File: src/rtl/usb_pkg.sv
// usb_pkg: PID constants, packet field positions, FSM state type and
// packet builders shared by the host transaction engine.
package usb_pkg;

    localparam int PKT_W   = 99;
    localparam int PID_HI  = 98;
    localparam int PID_LO  = 91;
    localparam int ADDR_HI = 90;
    localparam int ADDR_LO = 84;
    localparam int ENDP_HI = 83;
    localparam int ENDP_LO = 80;
    localparam int DATA_HI = 90;
    localparam int DATA_LO = 27;

    localparam logic [7:0] PID_OUT   = 8'hE1;
    localparam logic [7:0] PID_IN    = 8'h69;
    localparam logic [7:0] PID_DATA0 = 8'hC3;
    localparam logic [7:0] PID_ACK   = 8'hD2;
    localparam logic [7:0] PID_NAK   = 8'h5A;

    typedef enum logic [3:0] {
        S_IDLE,
        S_TOK,
        S_TOK_WAIT,
        S_DATA,
        S_DATA_WAIT,
        S_WAIT_HS,
        S_WAIT_DATA,
        S_HS,
        S_HS_WAIT,
        S_DONE
    } usb_state_t;

    function automatic logic [PKT_W-1:0] pack_token(
        input logic [7:0] pid,
        input logic [6:0] addr,
        input logic [3:0] endp
    );
        logic [PKT_W-1:0] p;
        p = '0;
        p[PID_HI:PID_LO]   = pid;
        p[ADDR_HI:ADDR_LO] = addr;
        p[ENDP_HI:ENDP_LO] = endp;
        return p;
    endfunction

    function automatic logic [PKT_W-1:0] pack_data(
        input logic [7:0]  pid,
        input logic [63:0] payload
    );
        logic [PKT_W-1:0] p;
        p = '0;
        p[PID_HI:PID_LO]   = pid;
        p[DATA_HI:DATA_LO] = payload;
        return p;
    endfunction

    function automatic logic [PKT_W-1:0] pack_handshake(
        input logic [7:0] pid
    );
        logic [PKT_W-1:0] p;
        p = '0;
        p[PID_HI:PID_LO] = pid;
        return p;
    endfunction

endpackage

File: src/rtl/usb_resp_timer.sv
// usb_resp_timer: 8-bit saturating response timer; timeout fires in
// the cycle the count steps up to TIMEOUT_CYC.
module usb_resp_timer #(
    parameter int TIMEOUT_CYC = 255
) (
    input  logic clk,
    input  logic rst,
    input  logic clr,
    input  logic en,
    output logic timeout
);

    logic [7:0] count;

    always_ff @(posedge clk) begin
        if (rst || clr) begin
            count <= '0;
        end else if (en && count != 8'hFF) begin
            count <= count + 8'd1;
        end
    end

    assign timeout = en && (count == 8'(TIMEOUT_CYC - 1));

endmodule

File: src/rtl/usb_host_protocol.sv
// usb_host_protocol: host transaction engine issuing token/data/handshake
// packets to the encoder and interpreting decoded device responses.
module usb_host_protocol
    import usb_pkg::*;
#(
    parameter int TIMEOUT_CYC = 255,
    parameter int MAX_RETRY   = 8
) (
    input  logic             clk,
    input  logic             rst_b,
    input  logic             txn_start,
    input  logic             txn_is_in,
    input  logic [6:0]       txn_addr,
    input  logic [3:0]       txn_endp,
    input  logic [63:0]      txn_data_out,
    output logic             busy,
    output logic             txn_done,
    output logic             txn_success,
    output logic [63:0]      txn_data_in,
    output logic [PKT_W-1:0] pkt_in,
    output logic             pkt_in_avail,
    input  logic             encoder_ready,
    input  logic [PKT_W-1:0] pkt_out,
    input  logic             pkt_out_avail,
    input  logic             data_good,
    input  logic             decoder_ready,
    output logic             re
);

    localparam int RW = $clog2(MAX_RETRY + 1);

    usb_state_t       state, state_n;
    logic             req_in, req_in_n;
    logic [6:0]       req_addr, req_addr_n;
    logic [3:0]       req_endp, req_endp_n;
    logic [63:0]      req_data, req_data_n;
    logic [RW-1:0]    retry, retry_n;
    logic [PKT_W-1:0] pkt_n;
    logic             avail_n;
    logic             seen_low, seen_low_n;
    logic             hs_nak, hs_nak_n;
    logic             success_n;
    logic [63:0]      data_in_n;
    logic             waiting, timeout, sent;
    logic             pid_ok, good, retry_ev;
    logic [3:0]       pid_lo;

    assign waiting  = (state == S_WAIT_HS) || (state == S_WAIT_DATA);
    assign re       = waiting;
    assign busy     = (state != S_IDLE) && (state != S_DONE);
    assign txn_done = (state == S_DONE);

    // a corrupt PID byte is handled exactly like a CRC failure
    assign pid_lo = pkt_out[PID_LO+3:PID_LO];
    assign pid_ok = pkt_out[PID_HI:PID_LO+4] == ~pid_lo;
    assign good   = data_good && pid_ok;
    assign sent   = !pkt_in_avail && seen_low && encoder_ready;

    logic unused_ok;
    assign unused_ok = &{1'b0, decoder_ready, pkt_out[DATA_LO-1:0]};

    usb_resp_timer #(
        .TIMEOUT_CYC(TIMEOUT_CYC)
    ) u_timer (
        .clk    (clk),
        .rst    (rst_b),
        .clr    (!waiting),
        .en     (waiting),
        .timeout(timeout)
    );

    always_comb begin
        state_n    = state;
        req_in_n   = req_in;
        req_addr_n = req_addr;
        req_endp_n = req_endp;
        req_data_n = req_data;
        retry_n    = retry;
        pkt_n      = pkt_in;
        avail_n    = pkt_in_avail;
        seen_low_n = seen_low;
        hs_nak_n   = hs_nak;
        success_n  = txn_success;
        data_in_n  = txn_data_in;
        retry_ev   = 1'b0;
        if (pkt_in_avail && encoder_ready) avail_n = 1'b0;
        if (!pkt_in_avail && !encoder_ready) seen_low_n = 1'b1;
        unique case (state)
            S_IDLE: begin
                if (txn_start) begin
                    req_in_n   = txn_is_in;
                    req_addr_n = txn_addr;
                    req_endp_n = txn_endp;
                    req_data_n = txn_data_out;
                    retry_n    = RW'(1);
                    success_n  = 1'b0;
                    state_n    = S_TOK;
                end
            end
            S_TOK: begin
                pkt_n = pack_token(req_in ? PID_IN : PID_OUT,
                                   req_addr, req_endp);
                avail_n    = 1'b1;
                seen_low_n = 1'b0;
                state_n    = S_TOK_WAIT;
            end
            S_TOK_WAIT: begin
                if (sent) state_n = req_in ? S_WAIT_DATA : S_DATA;
            end
            S_DATA: begin
                pkt_n      = pack_data(PID_DATA0, req_data);
                avail_n    = 1'b1;
                seen_low_n = 1'b0;
                state_n    = S_DATA_WAIT;
            end
            S_DATA_WAIT: begin
                if (sent) state_n = S_WAIT_HS;
            end
            S_WAIT_HS: begin
                if (pkt_out_avail) begin
                    if (good && pid_lo == PID_ACK[3:0]) begin
                        success_n = 1'b1;
                        state_n   = S_DONE;
                    end else begin
                        retry_ev = 1'b1;
                    end
                end else if (timeout) begin
                    retry_ev = 1'b1;
                end
            end
            S_WAIT_DATA: begin
                if (pkt_out_avail) begin
                    if (!good) begin
                        hs_nak_n = 1'b1;
                        state_n  = S_HS;
                    end else if (pid_lo == PID_DATA0[3:0]) begin
                        data_in_n = pkt_out[DATA_HI:DATA_LO];
                        hs_nak_n  = 1'b0;
                        state_n   = S_HS;
                    end else begin
                        retry_ev = 1'b1;
                    end
                end else if (timeout) begin
                    retry_ev = 1'b1;
                end
            end
            S_HS: begin
                pkt_n      = pack_handshake(hs_nak ? PID_NAK : PID_ACK);
                avail_n    = 1'b1;
                seen_low_n = 1'b0;
                state_n    = S_HS_WAIT;
            end
            S_HS_WAIT: begin
                if (sent) begin
                    if (hs_nak) begin
                        retry_ev = 1'b1;
                    end else begin
                        success_n = 1'b1;
                        state_n   = S_DONE;
                    end
                end
            end
            S_DONE: state_n = S_IDLE;
            default: state_n = S_IDLE;
        endcase
        if (retry_ev) begin
            if (retry < RW'(MAX_RETRY)) begin
                retry_n = retry + RW'(1);
                state_n = S_TOK;
            end else begin
                success_n = 1'b0;
                state_n   = S_DONE;
            end
        end
    end

    always_ff @(posedge clk) begin
        if (rst_b) begin
            state        <= S_IDLE;
            req_in       <= 1'b0;
            req_addr     <= '0;
            req_endp     <= '0;
            req_data     <= '0;
            retry        <= '0;
            pkt_in       <= '0;
            pkt_in_avail <= 1'b0;
            seen_low     <= 1'b0;
            hs_nak       <= 1'b0;
            txn_success  <= 1'b0;
            txn_data_in  <= '0;
        end else begin
            state        <= state_n;
            req_in       <= req_in_n;
            req_addr     <= req_addr_n;
            req_endp     <= req_endp_n;
            req_data     <= req_data_n;
            retry        <= retry_n;
            pkt_in       <= pkt_n;
            pkt_in_avail <= avail_n;
            seen_low     <= seen_low_n;
            hs_nak       <= hs_nak_n;
            txn_success  <= success_n;
            txn_data_in  <= data_in_n;
        end
    end

endmodule

File: config.mk
export PLATFORM = asap7
export DESIGN_NAME = usb_host_protocol
export DESIGN_NICKNAME = d
export VERILOG_FILES = /design/src/rtl/usb_pkg.sv /design/src/rtl/usb_resp_timer.sv /design/src/rtl/usb_host_protocol.sv
export SDC_FILE = /design/constraint.sdc
export NUM_CORES = 1
export LEC_CHECK = 0
export ABC_AREA = 0
export BUFFER_PORTS_ARGS = -buffer_cell BUFx3_ASAP7_75t_R
export CAP_MARGIN = 30
export CORE_ASPECT_RATIO = 0.9
export CORE_MARGIN = 1.2
export CORE_UTILIZATION = 48
export CORNER = BC
export CTS_BUF_LIST = BUFx8_ASAP7_75t_R
export DETAILED_ROUTE_END_ITERATION = 8
export GPL_ROUTABILITY_DRIVEN = 0
export PLACE_DENSITY = 0.79
export SLEW_MARGIN = 40
export SYNTH_ARGS = -nofsm -noshare
export SYNTH_HDL_FRONTEND = slang
export SYNTH_SLANG_ARGS = --single-unit
File: constraint.sdc
# times in ps, capacitances in fF
create_clock -name clk -period 180 [get_ports clk]
set_input_delay 9 -clock clk [delete_from_list [all_inputs] [get_ports clk]]
set_output_delay 9 -clock clk [all_outputs]
set_load 5 [all_outputs]
==> results_dict.tcl, run 1 <==
set metrics [dict create \
    m3_length_um 2444 \
    clock.fmax_ghz 4.554 \
    placed_area_um2 167.9 \
    grt_pass1_wl_um 6212 \
    core_area_um2 283.9 \
    numPortBuffers 293 \
    synth-xor-area-share_pct 0.6977 \
    synth_comb_area_leader "compound AO/OA/AOI/OAI gates" \
    drive_gt1_share_pct 64.77 \
    finalNetCount 2026 \
    outcome "complete, but fails checks" \
    hold_violations 0 \
    synthSimpleGateAreaFrac_pct 10.91 \
    ys_seq_area_share_pct 48.84 \
    slowest_stage "DFFHQNx1" \
    hp-start "txn_data_out[21]" \
    synth_area_per_cell_um2 0.1382 \
    diodes 0 \
    r2r_start "state[1]$_SDFFE_PP0P_" \
    root_buffer "BUFx8" \
    drtAntennaViolNets 0 \
    hold_depth 5 \
    power_density_mw_per_mm2 32650 \
    r2r_setup_slack_ps -40 \
    m4WireLength_um 678 \
    die_y_um 18.48 \
    finalHoldWorstSlack_ps 0.6539 \
    rr_worst_depth 8 \
    overflow 0 \
    cts_tree "done" \
    maxSlewHeadroom_pct 54.25 \
    top_layer_used "M7" \
    crit_fanout 8 \
    fin_ws_ps -39.59 \
    h-tree-depth 1 \
    wl_per_cell_um 2.463 \
    grt_max_degree 77 \
    fin_crit_sh_pct 122.0 \
    synth-compound-area-share_pct 28.59 \
    crit_path_start_kind "flop" \
    end_kind "flop" \
    crit_chain "BUFx3 > NAND2x2 > BUFx3 > OR3x4 > BUFx6f > BUFx12f > NAND2x2 > OA211x2" \
    first_pass_iters 4 \
    dieWidth_um 20.27 \
    hold_path_end "req_data[21]$_SDFFE_PP0P_" \
    ys_types 37 \
    wl_m2_um 1474 \
    synth_fa_ha_area_share_pct 0 \
    place_ws_ps -33.74 \
    finalSetupViolations 211 \
    clock_skew_ps 5.445 \
    rsz0062_at_grt "yes" \
    critPathRequiredTime_ps 233 \
    syn_inst 998 \
    ioPinCount 350 \
    timing_worst_slew_pin_value_ps 146.4 \
    grt_usage_pct 12.68 \
    die_area_um2 374.6 \
    fin_area_um2 223.6 \
    cts_buffers 26 \
    area_growth_pct 62.08 \
    finalMaxSlewViolations 0 \
    setup_tns_ps -5390 \
    cts.path.max_buffers 3 \
    r2r_end "req_data[32]$_SDFFE_PP0P_" \
    p_leak_nw 160.7 \
    async_reset_ff_share_pct 0 \
    yosysWarnings 1 \
    viasPerCell 6.984 \
    insertion_delay_ps 64 \
    routed_wl_um 4877 \
    grt_pass1_vias 11950 \
    hpwl_um 2400 \
    violations "negative setup slack" \
    final_cells 1980 \
    vias 13830 \
    start_util_pct 48.59 \
    ir_worst_vdd_v 0.01079 \
    place_inst 1404 \
    drv_cap 0 \
    synth-seq-cells 231 \
    synthFlopType "DFFHQNx1" \
    cts.sinks 231 \
    syn_area_um2 137.9 \
    drc 0 \
    drt_iter0_markers 279 \
    worstPathArrival_ps 273 \
    clkTransAtPathRegs_ps 14 \
    path_class "flop to flop" \
    rows 59 \
    hold_class "primary input to flop" \
    cp_slowest_stage_delay_ps 48 \
    timing.final.crit_period_ps 219.6 \
]
routing by layer:
layer	vias up	GRT usage, %
M5	6	3.514
M4	277	5.770
M6	2	0
M7	-	0
M2	7209	26.25
M1	5029	-
M3	1305	26.34
registers in the layout, indices dropped and copies added, names as in the netlist:
| register | cells |
|---|---|
| req_addr | 7 |
| txn_data_in | 64 |
| req_endp | 4 |
| hs_nak | 1 |
| txn_success | 1 |
| u_timer.count | 8 |
| req_data | 64 |
| pkt_in | 71 |
| seen_low | 1 |
| req_in | 1 |
| retry | 4 |
| state | 4 |
| pkt_in_avail | 1 |
worst max-delay path: cells and delay by family, from the launching register on:
family,cells,cell delay [ps]
buffers and inverters,4,72
flip-flops,1,48
AND/OR/NAND/NOR,3,58
AO/OA/AOI/OAI,1,21
cell families after synthesis:
kind of cell | Yosys count
AO/OA/AOI/OAI | 337
XOR/XNOR | 6
buffers and inverters | 260
flip-flops | 231
other | 1
AND/OR/NAND/NOR | 163
area by class of cell:
class / count / area [µm²]
Inverter: 155 / 6.955
Tie cell: 28 / 1.225
Clock inverter: 13 / 0.6853
Tap cell: 118 / 3.441
Multi-Input combinational cell: 507 / 59.21
Sequential cell: 231 / 67.37
Clock buffer: 33 / 5.774
Fill cell: 950 / 60.32
Timing Repair Buffer: 895 / 78.89
how the worst max path moves through the flow:
stage | endpoint | cells past startpoint | startpoint | slack, ps
after global placement | state[0]$_SDFFE_PP0P_ | 7 | state[0]$_SDFFE_PP0P_ | -30
final | req_data[32]$_SDFFE_PP0P_ | 8 | state[1]$_SDFFE_PP0P_ | -40
after global routing | req_data[32]$_SDFFE_PP0P_ | 8 | state[1]$_SDFFE_PP0P_ | -44
after CTS | busy | 6 | state[0]$_SDFFE_PP0P_ | -30
after floorplan | state[0]$_SDFFE_PP0P_ | 7 | state[0]$_SDFFE_PP0P_ | -19
after detailed placement | state[2]$_SDFFE_PP0P_ | 7 | state[0]$_SDFFE_PP0P_ | -34
Yosys cell counts, types with 2 or more instances:
library cell / instances / area, µm²
DFFHQNx1: 231 / 67.36
OR4x1: 3 / 0.3062
INVx1: 153 / 6.692
BUFx2: 86 / 6.269
BUFx6f: 3 / 0.4374
BUFx4f: 2 / 0.2333
OA21x2: 21 / 2.143
OAI21x1: 4 / 0.4666
AO211x2: 3 / 0.6998
XOR2x2: 6 / 0.9623
AOI21x1: 4 / 0.4666
AND3x1: 13 / 1.137
AND4x1: 2 / 0.2041
AO32x1: 2 / 0.2333
OA211x2: 149 / 17.38
AO221x1: 3 / 0.4374
OAI22x1: 54 / 7.873
OR3x1: 9 / 0.7873
NOR2x1: 9 / 0.7873
AO21x1: 83 / 7.261
OR2x2: 5 / 0.4374
AND5x1: 2 / 0.2333
AND2x2: 15 / 1.312
AOI211x1: 13 / 2.274
BUFx3: 14 / 1.225
NAND2x1: 98 / 8.573
report_power, final:
part	switching [mW]	total [mW]	internal (mW)
clock network	0.726	1.57	0.844
registers	0.295	2.76	2.47
logic	1.34	2.97	1.63
total	2.36	7.30	4.94
stage by stage:
stage / power (mW) / util (%)
6_report: 7.300 / 78.75
2_1_floorplan: 4.271 / -
3_5_place_dp: 4.690 / 59.15
3_3_place_gp: 4.671 / 59.15
5_1_grt: 7.452 / 78.75
4_1_cts: 6.729 / 72.07
cells in the final DEF, fill, tap and decap left out, types with 14 or more instances in the layout:
master,instances
DFFHQNx1,230
BUFx2,461
BUFx3,354
BUFx8,33
OAI22x1,54
AND2x2,14
BUFx12f,26
NAND2x2,54
OA21x2,21
AO21x1,82
OA211x2,149
INVx1,158
TIELOx1,28
NAND2x1,45
BUFx6f,43
what timing repair did:
action | in CTS | in global routing
pin swaps | 42 | 57
setup buffers | 28 | 21
setup endpoints to repair | 223 | 228
hold buffers | 299 | 160
hold endpoints to repair | 162 | 135
cloned | 16 | 13
resized for setup | 87 | 90
No activity file was read; power rests on OpenSTA's default activity.
==> inputs of run 2 (changes only) <==
- ABC_CLOCK_PERIOD_IN_PS: not set -> 180
- CORE_MARGIN: 1.2 -> not set
==> run 2 against run 1 <==
Effect of this change: the run still ends with negative setup slack unresolved; clock power shrank 6%; wire length down 0.37%; clock-buffer cell count is 4 lower; combinational power down 9.1%; critical path depth shrank 1; maximum frequency increased by 4.2%; sequential share of layout area rose by 0.16 points; clock skew down 1.9 ps; non-clock buffer count is 41 higher; critical path type unchanged.
==> results_dict.tcl, run 2 (synthesized netlist as in run 1, its figures left out) <==
set metrics [dict create \
    timing_worst_slew_pin_value_ps 101.0 \
    setup_tns_ps -4851 \
    ir_worst_vdd_v 0.01060 \
    power_density_mw_per_mm2 31140 \
    worstPathArrival_ps 264 \
    vias 13930 \
    reg_top3 "pkt_in x71, req_data x64, txn_data_in x64" \
    hpwl_um 2334 \
    crit_path_start_kind "flop" \
    drc 0 \
    final_cell_mix "530 x BUFx2, 338 x BUFx3, 228 x DFFHQNx1" \
    regMostFlops "pkt_in" \
    wl_per_cell_um 2.401 \
    cts.path.max_buffers 3 \
    grt_pass1_wl_um 6136 \
    start_util_pct 48.59 \
    grt_usage_pct 13.20 \
    final_common_cell "BUFx2" \
    largest_register_ffs 71 \
    diodes 0 \
    power_mw 6.927 \
    path_class "flop to flop" \
    maxSlewHeadroom_pct 68.43 \
    crit_path_end "txn_data_in[10]$_SDFFE_PP0P_" \
    critPathRequiredTime_ps 233 \
    r2r_end "txn_data_in[10]$_SDFFE_PP0P_" \
    grt_pass1_vias 12020 \
    timing.final.crit_period_ps 210.7 \
    die_area_um2 359.2 \
    critPathLaunch "state[0]$_SDFFE_PP0P_" \
    finalNetCount 2072 \
    fin_ws_ps -30.71 \
    viasPerCell 6.882 \
    clkTransAtPathRegs_ps 14 \
    fin_crit_sh_pct 117.1 \
    grt_max_degree 80 \
    drt_iter0_markers 334 \
    r2r_setup_slack_ps -31 \
    rsz0062_at_grt "yes" \
    insertion_delay_ps 63 \
    finalMaxSlewViolations 0 \
    h-tree-depth 1 \
    end_kind "flop" \
    crit_fanout 7 \
    nFillCells 1004 \
    cts_tree "done" \
    drv_cap 0 \
    outcome "complete, but fails checks" \
    finalSetupViolations 227 \
    cts_buffers 27 \
    drtAntennaViolNets 0 \
    die_y_um 18.08 \
    register_area_um2 67.40 \
    numPortBuffers 293 \
    drive_gt1_share_pct 64.27 \
    rows 59 \
    area_growth_pct 61.29 \
    violations "negative setup slack" \
    hold_violations 0 \
    first_pass_iters 4 \
    overflow 0 \
    hold_class "primary input to flop" \
    routed_wl_um 4859 \
    clock_skew_ps 3.592 \
    r2r_start "state[0]$_SDFFE_PP0P_" \
    cts.sinks 231 \
    clock.fmax_ghz 4.746 \
    root_buffer "BUFx8" \
    dieWidth_um 19.87 \
    multi_input_area_um2 58.36 \
    core_area_um2 283.9 \
    rr_worst_depth 7 \
    p_leak_nw 156.8 \
    ioPinCount 350 \
]
## run 2: cell types whose count changed in the layout (fill, tap and decap cells not counted), moves of 4 or more
cell and change:
BUFx2 +69, NAND2x1 +23, NAND2x2 -22, BUFx3 -16
BUFx12f -15, BUFx6f +4, BUFx8 -4
## run 2: worst min path at each step
stage | startpoint | end | depth (start not counted)
floorplan | encoder_ready | pkt_in_avail$_SDFFE_PP0P_ | 2
global placement | rst_b | pkt_in[92]$_SDFFE_PP0P_ | 2
detailed placement | rst_b | pkt_in[92]$_SDFFE_PP0P_ | 2
CTS | pkt_out[52] | txn_data_in[25]$_SDFFE_PP0P_ | 4
global route | txn_data_out[12] | req_data[12]$_SDFFE_PP0P_ | 5
finish | txn_data_out[12] | req_data[12]$_SDFFE_PP0P_ | 5
## run 2: worst max-delay path, stage by stage (launching register included)
cell and delay, ps:
DFFHQNx2 51, BUFx6f 18, NAND2x2 11, NOR3x1 17
AND3x4 30, NAND2x2 26, BUFx6f 20, OA211x2 21
## run 2: cell type report
type                            instances  share of cell area, %
Clock inverter                         16                 0.4063
Tap cell                              118                  1.547
Multi-Input combinational cell        511                  26.24
Clock buffer                           29                  2.281
Timing Repair Buffer                  936                  35.56
Inverter                              155                  3.126
Sequential cell                       231                  30.30
Tie cell                               28                 0.5505
## run 2: where the power goes
part	total, mW	internal [mW]	switching [mW]
sequential	2.75	2.47	0.277
combinational	2.70	1.43	1.27
clock	1.48	0.754	0.728
total	6.93	4.66	2.27
## run 2: through the flow
step / setup WS [ps] / utilization, % / hold WS [ps] / std cells / instance area, µm²
2_1_floorplan: -18.98 / - / 18.13 / 1025 / 141.1
3_3_place_gp: -27.87 / 59.16 / 27.15 / 1401 / 167.9
3_5_place_dp: -31.73 / 59.16 / 27.24 / 1401 / 167.9
4_1_cts: -27.25 / 71.66 / -14.63 / 1792 / 203.4
5_1_grt: -34.61 / 78.37 / 0.3146 / 2024 / 222.5
6_report: -30.71 / 78.37 / 2.058 / 2024 / 222.5
## run 2: what timing repair did
action,4_1_cts,5_1_grt
endpoints found under the setup margin,224,229
hold buffers,299,228
hold endpoints to repair,166,135
setup buffers,21,6
cloned,26,4
resized for setup,81,50
pin swaps,39,45
## run 2: routing by layer
metal | track usage [%] | up-vias | routed length (µm)
M1 | - | 5126 | -
M2 | 27.76 | 7226 | 1442
M3 | 27.43 | 1321 | 2460
M4 | 6.231 | 257 | 722
M5 | 3.115 | 0 | 234
M6 | 0 | 0 | 0
M7 | 0 | - | 0
